$ cat config.mk
export PLATFORM = ihp-sg13g2
export DESIGN_NAME = result_collector_flat
export DESIGN_NICKNAME = d
export VERILOG_FILES = /design/src/rtl/result_collector_if.sv /design/src/rtl/result_collector.sv /design/src/flat_wrapper.sv
export SDC_FILE = /design/constraint.sdc
export NUM_CORES = 1
export LEC_CHECK = 0
export ABC_AREA = 0
export BUFFER_PORTS_ARGS = -buffer_cell sg13g2_buf_2
export CORE_MARGIN = 20
export CORE_UTILIZATION = 61
export DETAILED_ROUTE_END_ITERATION = 6
export PLACE_DENSITY = 0.88
export SYNTH_ARGS = -nofsm -noshare
export SYNTH_HDL_FRONTEND = slang
export SYNTH_SLANG_ARGS = --single-unit
export TNS_END_PERCENT = 30
$ cat constraint.sdc
create_clock -name clk -period 1.85 [get_ports clk]
set_clock_uncertainty 0.15 [all_clocks]
set_input_delay 0.0925 -clock clk [delete_from_list [all_inputs] [get_ports clk]]
set_output_delay 0.0925 -clock clk [all_outputs]
set_load 0.01 [all_outputs]
$ cat src/rtl/result_collector_if.sv
// Result-collector bus: array result stream in, drained result bytes and status out.
// The slave modport is the collector; the master modport is its environment.
interface result_collector_if #(
  parameter int unsigned W = 8
) ();
  logic         clr;
  logic         ack_in;
  logic [W-1:0] data_in;
  logic [W-1:0] out_data;
  logic         out_valid;
  logic         out_ready;
  logic [3:0]   out_idx;
  logic         out_last;
  logic         done;
  logic         err_short;
  logic         overrun;

  modport slave (
    input  clr, ack_in, data_in, out_ready,
    output out_data, out_valid, out_idx, out_last, done, err_short, overrun
  );

  modport master (
    output clr, ack_in, data_in, out_ready,
    input  out_data, out_valid, out_idx, out_last, done, err_short, overrun
  );
endinterface

$ cat src/rtl/result_collector.sv
// Captures one NBYTES result matrix from the array shift-out stream and drains it
// byte by byte over a valid/ready port, flagging short streams and dropped bytes.
module result_collector #(
  parameter int unsigned W      = 8,
  parameter int unsigned NBYTES = 16
) (
  input  logic              clk,
  input  logic              rst,
  result_collector_if.slave bus
);
  localparam int unsigned CW = $clog2(NBYTES + 1);
  localparam int unsigned AW = (NBYTES > 1) ? $clog2(NBYTES) : 1;
  localparam logic [CW-1:0] WCNT_MAX  = CW'(NBYTES);
  localparam logic [CW-1:0] WCNT_LAST = CW'(NBYTES - 1);
  localparam logic [AW-1:0] RPTR_LAST = AW'(NBYTES - 1);

  typedef enum logic [1:0] {
    IDLE    = 2'd0,
    CAPTURE = 2'd1,
    DRAIN   = 2'd2
  } state_t;

  state_t        state_q, state_d;
  logic [CW-1:0] wcnt_q, wcnt_d;
  logic [AW-1:0] rptr_q, rptr_d;
  logic          done_q, done_d;
  logic          err_short_q, err_short_d;
  logic          overrun_q, overrun_d;

  logic          wr_en;
  logic [AW-1:0] wr_addr;
  logic [W-1:0]  mem_q [NBYTES];

  // State and status registers.
  always_ff @(posedge clk or posedge rst) begin
    if (rst) begin
      state_q     <= IDLE;
      wcnt_q      <= '0;
      rptr_q      <= '0;
      done_q      <= 1'b0;
      err_short_q <= 1'b0;
      overrun_q   <= 1'b0;
    end else begin
      state_q     <= state_d;
      wcnt_q      <= wcnt_d;
      rptr_q      <= rptr_d;
      done_q      <= done_d;
      err_short_q <= err_short_d;
      overrun_q   <= overrun_d;
    end
  end

  // Result buffer; contents only ever leave the block during DRAIN, so no reset.
  always_ff @(posedge clk) begin
    if (wr_en) begin
      mem_q[wr_addr] <= bus.data_in;
    end
  end

  // Next-state and buffer-write control.
  always_comb begin
    state_d     = state_q;
    wcnt_d      = wcnt_q;
    rptr_d      = rptr_q;
    overrun_d   = overrun_q;
    done_d      = 1'b0;
    err_short_d = 1'b0;
    wr_en       = 1'b0;
    wr_addr     = '0;

    if (bus.clr) begin
      state_d   = IDLE;
      wcnt_d    = '0;
      rptr_d    = '0;
      overrun_d = 1'b0;
    end else begin
      unique case (state_q)
        IDLE: begin
          if (bus.ack_in) begin
            wr_en   = 1'b1;
            wr_addr = '0;
            wcnt_d  = CW'(1);
            rptr_d  = '0;
            state_d = (NBYTES == 1) ? DRAIN : CAPTURE;
          end
        end

        CAPTURE: begin
          if (bus.ack_in) begin
            wr_en   = (wcnt_q < WCNT_MAX);
            wr_addr = AW'(wcnt_q);
            if (wcnt_q < WCNT_MAX) begin
              wcnt_d = wcnt_q + CW'(1);
            end
            if (wcnt_q == WCNT_LAST) begin
              state_d = DRAIN;
              rptr_d  = '0;
            end
          end else begin
            // Stream stopped before the matrix was complete: discard it.
            err_short_d = 1'b1;
            wcnt_d      = '0;
            state_d     = IDLE;
          end
        end

        DRAIN: begin
          if (bus.ack_in) begin
            overrun_d = 1'b1;
          end
          if (bus.out_ready) begin
            if (rptr_q == RPTR_LAST) begin
              state_d = IDLE;
              done_d  = 1'b1;
              rptr_d  = '0;
              wcnt_d  = '0;
            end else begin
              rptr_d = rptr_q + AW'(1);
            end
          end
        end

        default: begin
          state_d = IDLE;
          wcnt_d  = '0;
          rptr_d  = '0;
        end
      endcase
    end
  end

  // Drain port is decoded straight from registered state.
  logic draining;
  assign draining      = (state_q == DRAIN);
  assign bus.out_valid = draining;
  assign bus.out_data  = draining ? mem_q[rptr_q] : '0;
  assign bus.out_idx   = draining ? 4'(rptr_q) : 4'd0;
  assign bus.out_last  = draining && (rptr_q == RPTR_LAST);
  assign bus.done      = done_q;
  assign bus.err_short = err_short_q;
  assign bus.overrun   = overrun_q;
endmodule

$ cat src/flat_wrapper.sv
// flat-port wrapper written by rule: the top's interface ports become plain ports
module result_collector_flat 
#(
  parameter int unsigned W      = 8,
  parameter int unsigned NBYTES = 16
)
  (clk, rst, bus_clr, bus_ack_in, bus_data_in, bus_out_ready, bus_out_data, bus_out_valid, bus_out_idx, bus_out_last, bus_done, bus_err_short, bus_overrun);
  result_collector_if #(.W(W)) bus_i ();
  input  logic clk;
  input  logic rst;
  input wire logic [$bits(bus_i.clr)-1:0] bus_clr;
  input wire logic [$bits(bus_i.ack_in)-1:0] bus_ack_in;
  input wire logic [$bits(bus_i.data_in)-1:0] bus_data_in;
  input wire logic [$bits(bus_i.out_ready)-1:0] bus_out_ready;
  output wire logic [$bits(bus_i.out_data)-1:0] bus_out_data;
  output wire logic [$bits(bus_i.out_valid)-1:0] bus_out_valid;
  output wire logic [$bits(bus_i.out_idx)-1:0] bus_out_idx;
  output wire logic [$bits(bus_i.out_last)-1:0] bus_out_last;
  output wire logic [$bits(bus_i.done)-1:0] bus_done;
  output wire logic [$bits(bus_i.err_short)-1:0] bus_err_short;
  output wire logic [$bits(bus_i.overrun)-1:0] bus_overrun;
  assign bus_i.clr = bus_clr;
  assign bus_i.ack_in = bus_ack_in;
  assign bus_i.data_in = bus_data_in;
  assign bus_i.out_ready = bus_out_ready;
  assign bus_out_data = bus_i.out_data;
  assign bus_out_valid = bus_i.out_valid;
  assign bus_out_idx = bus_i.out_idx;
  assign bus_out_last = bus_i.out_last;
  assign bus_done = bus_i.done;
  assign bus_err_short = bus_i.err_short;
  assign bus_overrun = bus_i.overrun;
  result_collector #(.W(W), .NBYTES(NBYTES)) u_core (.clk(clk), .rst(rst), .bus(bus_i));
endmodule
==> impl.org, run 1 <==
** Floorplanning
- The die is 183.5 microns tall.
- Row count :: 37
- X dimension of the die :: 183.5 microns
- The flow inserted 0 tap cells.
- Die Area :: 33,660 sq um
- Number of I/O pins :: 30
- Once the floorplan was initialized, standard cells occupied 62.75% of the core.
- Core area :: 20,010 sq um

** Placement
- Setup WS pre-CTS :: 0.1961 ns
- Summing all placed instances gives a cell area of 13,500 sq um.
- Summed over all nets, the half-perimeter wirelength after detailed placement is 16,020 microns.
- Weighted congestion at the end of routability-driven global placement :: 0.4737
- In this run the tool buffered the top-level ports with 29 buffer cells.

** Yosys
- The mapped netlist covers 12,550 sq um.
- Post-Synthesis Mean Instance Area :: 24.24 sq um
- Dominant cells by area after synthesis :: sg13g2_dfrbpq_1 55%, sg13g2_mux2_1 20%, sg13g2_mux4_1 8.2%, sg13g2_buf_4 1.9%, sg13g2_nor2_1 1.7%
- Most used standard cell by instance count after synthesis :: sg13g2_dfrbpq_1
- The number of different library cells used by synthesis comes to 30.
- Ranked by instance count, the synthesized netlist is headed by 142 x sg13g2_dfrbpq_1, 141 x sg13g2_mux2_1, 30 x sg13g2_nor2_1, 27 x sg13g2_mux4_1, 23 x sg13g2_o21ai_1.
- Of the total synthesized cell area, the portion taken by XOR and XNOR cells is 0.1156%.
- The most used flip-flop cell after synthesis is sg13g2_dfrbpq_1.
- The share of the Yosys chip area taken by registers is 55.41%.
- Of the total synthesized cell area, the portion taken by AND, OR, NAND and NOR gates is 6.489%.
- Counting every instance in the synthesized netlist gives 518.
- In the synthesized netlist, mux cells make up 28.57% of the area.
- Synth top area share :: 55.41%
- Area fraction in compound gates after synthesis :: 3.453%
- FF+latch count, synth :: 142
- After synthesis, the largest family of logic cells by area is multiplexers.
- Library cell occupying the most area in the post-synthesis netlist :: sg13g2_dfrbpq_1
- Yosys warning count :: 1

** STA
- Final Max Tran Viols :: 0
- For this run, the top clock speed supported by timing is 573.6 MHz.
- For the pin with the worst max-slew slack, the measured transition is 0.4718 ns.
- In the final timing run, aggregate negative setup slack is 0 ns.
- Final Hold Violating Endpoints :: 0
- Counting I/O delays and the setup requirement, the final critical path takes 1.743 ns.
- Post-route worst hold slack :: 0.1141 ns
- Dividing the final minimum period by the clock period gives 94.24%.
- Setup violations remaining at the end of the flow were counted as 0.
- The worst pin sits at a relative slew slack of 81.19%.
- Pins over their fanout limit :: 1
- Final worst setup slack :: 0.1066 ns

** Status
- Failing checks :: fanout limit
- The run finished, with violations left.

** Pwr
- Max IR drop VDD :: 5.394 mV
- The analysis attributes to cell leakage a power of 0.4212 uW.
- For this design the ratio of total power to cell area is 540.9 nW/um^2.

** Final layout
- Fill count :: 692
- Layout area overhead :: 22.55%
- Number of inserted diodes :: 0
- Number of nets in the final layout :: 753
- Fraction of final layout cells sized beyond drive strength 1 :: 14.23%
- The finished cells cover 15,380 sq um.

** Global route
- Wire length of the first global-routing pass :: 35,500 microns
- The via count of the first global-routing pass came to 4,887.
- The number of antenna violations at the first check in global routing was 0.
- Entering global routing, the biggest net connects 17 pins.
- Global routing usage summed across all routing layers :: 9.391%
- Overflow left after global routing :: 0

** Setup path
- CP Cell Sequence :: nor2b_2, nand2_1, nor2_2, a22oi_1, o21ai_1, buf_2
- Of all nets on the critical path, the largest fanout is 8.
- For the worst setup path, the data required time is 1.61 ns.
- Type of origin of the critical path :: flip-flop
- Worst Path Arrival :: 1.50 ns
- The critical path in this run is classified as reg2out.
- The slowest stage of the critical path is the sg13g2_dfrbpq_1 cell.
- Worst Setup End Kind :: output port
- Maximum single-stage delay on the critical path :: 0.25 ns

** Clock tree
- Source-to-sink clock delay at the later pin of the worst-skew pair :: 0.37 ns
- Longest Clk Path Bufs :: 3
- CTS root buf :: sg13g2_buf_8
- H-Tree Depth :: 5
- TritonCTS built the clock tree.
- TritonCTS Sinks :: 142
- After clock tree synthesis, the clock-pin slew on the worst setup and hold paths is 0.03 ns.
- Clock tree synthesis inserted a total of 49 buffers.

** Route
- Number of remaining DRC errors :: 0
- Routed len/inst :: 30.63 microns
- After the first detailed-routing iteration, the DRC count stood at 257.
- Number of optimization iterations in the first detailed-route pass :: 4
- Antenna violation net count after detailed routing :: 0
- After detailed routing, the total wire length is 23,040 microns.
- Dividing the detail-routed via count by the number of cells gives 6.148.
- Count of vias placed by the detailed router :: 4,623

** Hold path
- The tightest min-delay check is of the in2reg type.

** Flow run
- The tool flagged a number of max-cap violations equal to 0.
[state kept, by name (all words and copies together) (netlist names)]
name	count
u_core.bus.done	1
u_core.bus.err_short	1
u_core.bus.overrun	1
u_core.mem_q	128
u_core.rptr_q	4
u_core.state_q	2
u_core.wcnt_q	5
[final timing paths]
path                       slack, ns          startpoint  cells after the start                   end
setup / recovery                0.11   u_core.state_q[1]                      6       bus_out_data[0]
hold / removal                  0.11          bus_ack_in                      3  u_core.bus.err_short
setup reg to reg                0.13   u_core.state_q[1]                      6    u_core.mem_q[1][5]
hold reg to reg                 0.16  u_core.mem_q[4][0]                      1    u_core.mem_q[4][0]
max in group asynchronous       0.96                 rst                      4      u_core.wcnt_q[2]
min in group asynchronous       0.29                 rst                      3      u_core.rptr_q[0]
[where the power goes]
part           internal [uW]  switching [uW]
registers               4320            52.5
logic                    132             117
clock network           2580            1110
[worst max-delay path: cells and delay by family (launching register included)]
kind                   cells  cell delay (ns)
buffers and inverters      1             0.12
flip-flops                 1             0.25
AND/OR/NAND/NOR            3             0.57
AO/OA/AOI/OAI              2             0.19
[what timing repair did]
action,in CTS,in global routing
hold endpoints to repair,104,0
setup buffers,0,3
setup endpoints to repair,6,8
pin swaps,0,1
hold buffers,13,0
resized for setup,8,6
[through the flow]
stage | utilization, % | power [uW] | std cells
final | 76.90 | 8321 | 752
after global routing | 76.90 | 8511 | 752
after CTS | 76.63 | 8323 | 749
after detailed placement | 67.47 | 4626 | 673
after global placement | 67.47 | 4613 | 673
after floorplan | - | 4576 | 645
[cells by family (layout without fill, tap and decap cells)]
logic type	after synthesis	after routing
AOI/OAI and AO/OA	45	45
xor gates and xnor gates	1	1
muxes	168	168
buffers and inverters	67	174
other	1	128
DFF	142	142
and+or+nand+nor	94	94
[final cells by class]
cell class | count | area [sq um] | share of cell area, %
Sequential cell | 142 | 6958 | 45.23
Timing Repair Buffer | 101 | 965.3 | 6.274
Clock buffer | 49 | 1504 | 9.777
Tie cell | 128 | 929.0 | 6.038
Inverter | 10 | 54.43 | 0.3538
Multi-Input combinational cell | 308 | 4897 | 31.83
Clock inverter | 14 | 76.20 | 0.4953
[metal layers]
layer   wire (microns)  vias up  global-route usage (%)
Metal3            9800      141                   14.49
Metal4            1013        9                  0.1748
Metal2           12140     2166                   24.04
Metal1               -     2307                       -
Metal5              83        -                       0
[placed cells by master, fill, tap and decap left out, drive strengths merged, types with 3 or more instances in the layout]
cell / instances
dfrbpq: 142
mux2: 141
buf: 137
tiehi: 128
nor2: 30
mux4: 27
inv: 24
o21ai: 23
nand2: 16
a21oi: 13
dlygate4sd3: 13
and2: 9
nor3: 9
nor2b: 8
a22oi: 6
nand2b: 6
nand3: 5
or2: 4
nand3b: 3
(Power assumes the default switching activity.)
==> inputs of run 2 (changes only) <==
Settings changed: CORE_MARGIN 20 to unset, CORE_UTILIZATION 61 to 55, PLACE_DENSITY 0.88 to 0.84.
Clock period 1.85 ns to 1.5 ns, I/O delays scaled along.
==> run 2 against run 1 <==
The flow finishes with violations (fanout limit, setup timing). Die area up 2.9%. Non-clock buffer count up 18. Cell count up 2.4%. Register-to-register slack worse by 0.07 ns. Largest cell class unchanged.
==> impl.org, run 2 (same netlist as run 1, synthesis figures left out) <==
** Floorplanning
- X dimension of the die :: 186.1 microns
- The die covers 34,630 sq um.
- In this run the standard cell core region covers 22,220 sq um.
- Pin placement for this block handled 30 I/O pins.
- The initialized floorplan defines 39 standard-cell rows.
- Vertical die dimension :: 186.1 microns
- The flow inserted 0 tap cells.
- For this configuration, the core starts out at a cell density of 56.50%.

** Final layout
- The register with the most flip-flops in the layout has 128 of them.
- Number of inserted diodes :: 0
- In the final layout, flip-flops and latches occupy 6965 sq um.
- The largest registers in the layout are u_core.mem_q: 128 flops, u_core.wcnt_q: 5 flops, u_core.rptr_q: 4 flops.
- Highest-count cells in the layout ignoring fill and taps :: 141 x sg13g2_mux2_1, 137 x sg13g2_dfrbpq_1, 128 x sg13g2_tiehi, 42 x sg13g2_buf_8, 42 x sg13g2_buf_1
- Layout Utilization :: 71.39%
- In the final design database the tool counted 771 nets.
- Layout area overhead :: 26.36%
- Largest register by flop count :: u_core.mem_q
- Of the cells placed in the final design, the portion with a size suffix greater than 1 is 18.31%.
- Multi-input logic area :: 4937 sq um
- The layout has 878 filler cells.
- Most common library cell in the layout ignoring fill and taps :: sg13g2_mux2_1

** STA
- In the post-route analysis, the smallest setup slack over all paths is -0.1337 ns.
- For this run, the top clock speed supported by timing is 612.1 MHz.
- After layout, the minimum clock period comes to 1.634 ns.
- Total negative setup slack :: -0.8647 ns
- Final Max Tran Viols :: 0
- Final Hold Violating Endpoints :: 0
- Worst slew margin :: 87.58%
- Final worst-path cycle share :: 108.9%
- Final setup violation count :: 8
- Setup repair after global routing could not meet its margin everywhere.
- For the pin with the worst max-slew slack, the measured transition is 0.3114 ns.
- Pins over their fanout limit :: 1

** Global route
- Initial antenna violation count :: 0
- Entering global routing, the biggest net connects 17 pins.
- Across every metal layer, demand over resource in global routing totals 9.341%.
- The via count of the first global-routing pass is 4,949.
- Overflow left after global routing :: 0
- The first global-routing pass estimated 35,990 microns of wire.

** Setup path
- At the worst endpoint, the arrival time is 1.41 ns.
- Setup slack on the worst reg-to-reg path comes out at 0.06 ns.
- Reg2reg start :: u_core.state_q[1]
- Standard cell with the maximum stage delay on the critical path :: sg13g2_dfrbpq_2
- Of all nets on the critical path, the largest fanout is 3.
- The critical path ends at bus_out_data[2].
- The largest single stage delay on the critical path is 0.22 ns.
- STA puts the critical path data required time at 1.27 ns.
- The critical path is of the reg2out type.
- Start point of the critical path :: u_core.rptr_q[0]
- Worst reg-to-reg path cell count :: 5
- Type of origin of the critical path :: flip-flop
- In this run the critical register-to-register path is captured at u_core.mem_q[4][7].
- STA classifies the critical path endpoint as an output port.
- CP Cell Sequence :: buf_8, buf_4, mux2_1, nor2_1, nor3_2, a22oi_1, o21ai_1, buf_2

** Route
- In the routed design, unresolved DRC markers number 0.
- After detailed routing, the average wire length per cell comes to 29.96 microns.
- Metal3 WL :: 9745 microns
- Via density per instance :: 5.999
- Antenna violation net count after detailed routing :: 0
- The first TritonRoute pass finished after 4 iterations.
- Sum of routed wire segments on Metal2 :: 12,400 microns
- The routed design has 23,070 microns of wire.
- Count of vias placed by the detailed router :: 4,619
- The detailed router finished its first iteration with 274 violations.
- The routed design uses 909 microns of Metal4 wire.

** Status
- Failing checks :: fanout limit, setup timing
- The flow ran to the end, but the final reports show violations.

** Placement
- Setup WS pre-CTS :: -0.005398 ns
- Post-DP HPWL :: 16,030 microns
- Routability-driven placement finished with a final weighted congestion of 0.4596.
- Number of buffers added on ports :: 29

** Clock tree
- The tree built by TritonCTS fans out to 142 sinks.
- Clk pin slew, worst setup/hold paths :: 0.03 ns
- Longest Clk Path Bufs :: 3
- In this run the number of H-tree levels came out at 5.
- TritonCTS built the clock tree.
- Source-to-sink clock delay at the later pin of the worst-skew pair :: 0.37 ns
- CTS root buf :: sg13g2_buf_8
- Buffers inserted during clock tree synthesis total 49.

** Flow run
- Max-cap violations :: 0

** Hold path
- The min-delay analysis places its worst path in the category in2reg.

** Pwr
- In this run the power density over the cells is 646.6 nW/um^2.
- Max IR drop VDD :: 10.74 mV
- The completed layout was analyzed and its total power is 10,260 uW.
- Summed over all cells, the static leakage comes to 0.5351 uW.
## run 2: cell types whose count changed in the layout (fill, tap and decap cells not counted), sizes merged
| cell | delta |
|---|---|
| buf | +18 |
## run 2: final cells by class
| class | instances | area share, % |
|---|---|---|
| repair buffers | 119 | 8.807 |
| multi-input cells | 308 | 31.12 |
| inverters | 10 | 0.3431 |
| clock inverters | 14 | 0.4804 |
| clock buffers | 49 | 9.482 |
| tie cells | 128 | 5.856 |
| flip-flops and latches | 142 | 43.91 |
## run 2: how the worst min path moves through the flow
| stage | slack [ns] | cells after the start | start | to |
|---|---|---|---|---|
| 3_5_place_dp | 0.09 | 2 | bus_clr | u_core.bus.overrun |
| 4_1_cts | 0.07 | 3 | bus_ack_in | u_core.bus.err_short |
| 3_3_place_gp | 0.09 | 2 | bus_clr | u_core.bus.overrun |
| 5_1_grt | 0.07 | 3 | bus_ack_in | u_core.bus.err_short |
| 2_1_floorplan | -0.02 | 1 | bus_ack_in | u_core.bus.err_short |
| 6_report | 0.09 | 3 | bus_ack_in | u_core.bus.err_short |
## run 2: stage by stage
step | instances | area (sq um) | hold slack, ns
after floorplan | 645 | 13480 | -0.01686
after global placement | 686 | 13710 | 0.08533
after detailed placement | 686 | 13710 | 0.09245
after CTS | 769 | 15790 | 0.06686
after global routing | 770 | 15860 | 0.06727
final | 770 | 15860 | 0.09252
## run 2: repair_timing
action / in CTS / in global routing
setup buffers: 7 / 2
setup endpoints to repair: 22 / 25
hold buffers: 13 / 0
resized for setup: 31 / 17
endpoints found under the hold margin: 129 / 0
pin swaps: 4 / 3
## run 2: worst max-delay path, delay by kind of cell (launching register included)
family	cells	cell delay (ns)
and+or+nand+nor	2	0.15
AOI/OAI and AO/OA	2	0.20
DFF	1	0.22
buffers and inverters	3	0.30
muxes	1	0.16
## run 2: metal layers
| metal | GRT usage (%) | share of wire, % |
|---|---|---|
| Metal2 | 24.08 | 54 |
| Metal3 | 14.23 | 42 |
| Metal4 | 0.07748 | 3.9 |
| Metal5 | 0 | 0.061 |
## run 2: power breakdown
part | switching (uW) | internal [uW] | total [uW]
Clock | 1370 | 3190 | 4560
Sequential | 62.2 | 5330 | 5390
Combinational | 142 | 164 | 306
Total | 1580 | 8680 | 10300
==> inputs of run 3 (changes only) <==
--- a/config.mk
+++ b/config.mk
@@ -10,3 +10,5 @@
 export CORE_UTILIZATION = 55
+export CTS_BUF_LIST = sg13g2_buf_16
 export DETAILED_ROUTE_END_ITERATION = 6
+export GPL_TIMING_DRIVEN = 0
 export PLACE_DENSITY = 0.84
==> constraint.sdc (replaced) <==
create_clock -name clk -period 1.5 [get_ports clk]
set_clock_uncertainty 0.15 [all_clocks]
set_input_delay 0.3 -clock clk [delete_from_list [all_inputs] [get_ports clk]]
set_output_delay 0.3 -clock clk [all_outputs]
set_load 0.01 [all_outputs]
==> run 3 against run 2 <==
The flow still finishes with violations (fanout limit, setup timing). Sequential power hardly changed. Maximum frequency is 17% lower. Sequential cell count stayed put. First-iteration DRC count is 68% higher. Non-clock buffer count is 8 higher. Clock-buffer cell count stayed put. Global-route usage is 1.6 points higher. Highest routed layer is now Metal4.
==> impl.org, run 3 (same netlist as run 1, synthesis figures left out) <==
** Final layout
- The number of antenna diodes in the final layout is 0.
- Multi-input logic area :: 4959 sq um
- Leaving out fill and tap cells, the most frequent cell in the layout is sg13g2_mux2_1.
- Fraction of final layout cells sized beyond drive strength 1 :: 21.72%
- Final non-filler cell total :: 778
- Summing all flip-flop and latch instances after layout gives 6962 sq um.
- Leaving out fill and tap cells, the most frequent cells in the layout are 141 x sg13g2_mux2_1, 139 x sg13g2_dfrbpq_1, 128 x sg13g2_tiehi, 55 x sg13g2_buf_16, 37 x sg13g2_buf_1.
- Fill count :: 697
- Layout area overhead :: 36.47%
- Largest register by flop count :: u_core.mem_q
- Final instance area :: 17,130 sq um
- Flip-flop count of the largest register after layout :: 128
- Largest registers :: u_core.mem_q: 128 flops, u_core.wcnt_q: 5 flops, u_core.rptr_q: 4 flops
- Number of nets in the final layout :: 779

** Floorplanning
- The initial utilization of the core area, before any placement, comes to 56.50%.
- Number of I/O pins :: 30
- Core area :: 22,220 sq um
- The die is 186.1 microns wide.
- The die covers 34,630 sq um.
- Number of well taps :: 0
- In this run the vertical extent of the chip is 186.1 microns.
- The initialized floorplan defines 39 standard-cell rows.

** STA
- The max-fanout violation count is 1.
- Final Hold Violating Endpoints :: 0
- The max-slew violation count was 0.
- Total negative setup slack :: -15.49 ns
- Final worst-path cycle share :: 131.8%
- After layout, the minimum clock period comes to 1.977 ns.
- Setup violations remaining at the end of the flow were counted as 131.
- For the pin with the worst max-slew slack, the measured transition is 0.4018 ns.
- Based on the critical path, the design can be clocked at up to 505.8 MHz.
- In this run the tightest slew margin relative to its limit is 83.97%.
- Unrepaired setup endpoints after global routing :: true
- Final worst setup slack :: -0.4772 ns

** Placement
- The count of buffers added on input and output ports is 20.
- The placed instances occupy a cell area of 13,850 sq um.
- The wire-length estimate of the detail-placed layout is 17,350 microns.
- In this run, placement finished with an instance count of 691.
- The congestion estimate from routability-driven global placement came to 0.4577.
- Setup WS pre-CTS :: -1.192 ns

** Hold path
- The tightest min-delay check is of the in2reg type.
- Worst hold stages :: 2

** Global route
- The via count of the first global-routing pass came to 5,135.
- Entering global routing, the biggest net connects 17 pins.
- Wire length of the first global-routing pass :: 40,980 microns
- Summed over all layers, the global routing overflow is 0.
- Global routing usage summed across all routing layers :: 10.91%
- The number of antenna violations at the first check in global routing is 0.

** Clock tree
- The root buffer cell chosen for the clock tree is sg13g2_buf_16.
- Longest Clk Path Bufs :: 3
- Counting every sink on the clock net gives 142.
- CTS built an H-tree with a depth of 5.
- TritonCTS clock tree :: built
- Counting the buffers created by CTS gives 49.
- Source-to-sink clock delay at the later pin of the worst-skew pair :: 0.29 ns
- Clk pin slew, worst setup/hold paths :: 0.02 ns

** Pwr
- Max IR drop VDD :: 6.471 mV
- Static leakage :: 0.5146 uW
- Dividing total power by cell area gives a power density of 712.1 nW/um^2.

** Setup path
- Reg2reg start :: u_core.state_q[1]
- The critical path in this run is classified as reg2out.
- In this run the worst setup path terminates at bus_out_data[7].
- Standard cell with the maximum stage delay on the critical path :: sg13g2_mux4_1
- Along the worst path, the maximum fanout reaches 4.
- Type of origin of the critical path :: flip-flop
- Worst reg-to-reg path cell count :: 10
- The cell that appears most often on the critical path is sg13g2_buf_16.
- Traced cell by cell, the critical path runs through buf_8, buf_16, buf_16, buf_16, buf_2, mux4_1, nor2b_1, a21oi_1, o21ai_1, buf_2.
- Internal reg-to-reg setup slack :: -0.18 ns
- At the worst endpoint, the arrival time is 1.53 ns.
- Start point of the critical path :: u_core.rptr_q[0]
- Worst Path Required :: 1.05 ns
- The worst setup path is captured at an output port.
- Maximum single-stage delay on the critical path :: 0.22 ns
- RR Endpoint :: u_core.mem_q[4][1]

** Route
- Using the TritonRoute via totals, the vias-per-cell ratio works out to 6.647.
- In this run the remaining antenna-violating nets after routing total 0.
- Number of remaining DRC errors :: 0
- After detailed routing, the average wire length per cell comes to 38.48 microns.
- DRT Wirelength :: 29,940 microns
- Detailed routing inserted a total of 5,171 vias.
- Drt first-iter violations :: 460
- Number of optimization iterations in the first detailed-route pass :: 4

** Status
- The flow ran to the end, but the final reports show violations.
- Failing checks :: fanout limit, setup timing

** Flow run
- The tool flagged a number of max-cap violations equal to 0.
==> run 3: what timing repair did <==
item                                   in CTS  in global routing
pin swaps                                  10                  8
hold buffers                                1                  0
endpoints found under the hold margin       2                  0
setup buffers                              14                 16
resized for setup                          92                 39
setup endpoints to repair                 121                131
==> run 3: worst min path at each step <==
| stage | startpoint | end | slack, ns |
|---|---|---|---|
| 3_5_place_dp | u_core.bus.overrun | u_core.bus.overrun | 0.13 |
| 5_1_grt | bus_ack_in | u_core.bus.err_short | 0.03 |
| 3_3_place_gp | u_core.bus.overrun | u_core.bus.overrun | 0.13 |
| 6_report | bus_ack_in | u_core.bus.err_short | 0.04 |
| 2_1_floorplan | u_core.bus.overrun | u_core.bus.overrun | 0.14 |
| 4_1_cts | bus_ack_in | u_core.bus.err_short | 0.02 |
==> run 3: final cells by class <==
class                      instances  share of cell area [%]
sequential                       142                   40.64
timing repair buffer              75                   5.931
inverter                          10                  0.3283
buffer                            52                   5.317
clock inverter                    14                  0.4448
multi-input combinational        308                   28.95
clock buffer                      49                   12.97
tie                              128                   5.423
==> run 3: where the power goes <==
part | internal [uW] | switching, uW
Sequential | 5340 | 68.3
Combinational | 166 | 172
Clock | 4750 | 1700
Total | 10300 | 1940
==> run 3: critical path, delay by kind of cell (launching register included) <==
family | cells | cell delay (ns)
flip-flops | 1 | 0.19
AO/OA/AOI/OAI | 2 | 0.19
multiplexers | 1 | 0.22
buffers and inverters | 6 | 0.49
AND/OR/NAND/NOR | 1 | 0.14
==> run 3: per-stage QoR <==
stage               power, uW  util [%]  hold WS, ns
finish                  12200     77.10      0.04222
detailed placement       5726     62.36       0.1309
global route            12430     77.10      0.03249
floorplan                5643         -       0.1369
global placement         5692     61.51       0.1278
CTS                     12100     75.76      0.01558
==> run 3: metal layers <==
metal / up-vias / GRT usage (%) / wire, microns
Metal5: - / 0 / 0
Metal2: 2512 / 28.89 / 15860
Metal3: 293 / 15.66 / 11500
Metal4: 0 / 0.5553 / 2571
Metal1: 2366 / - / -
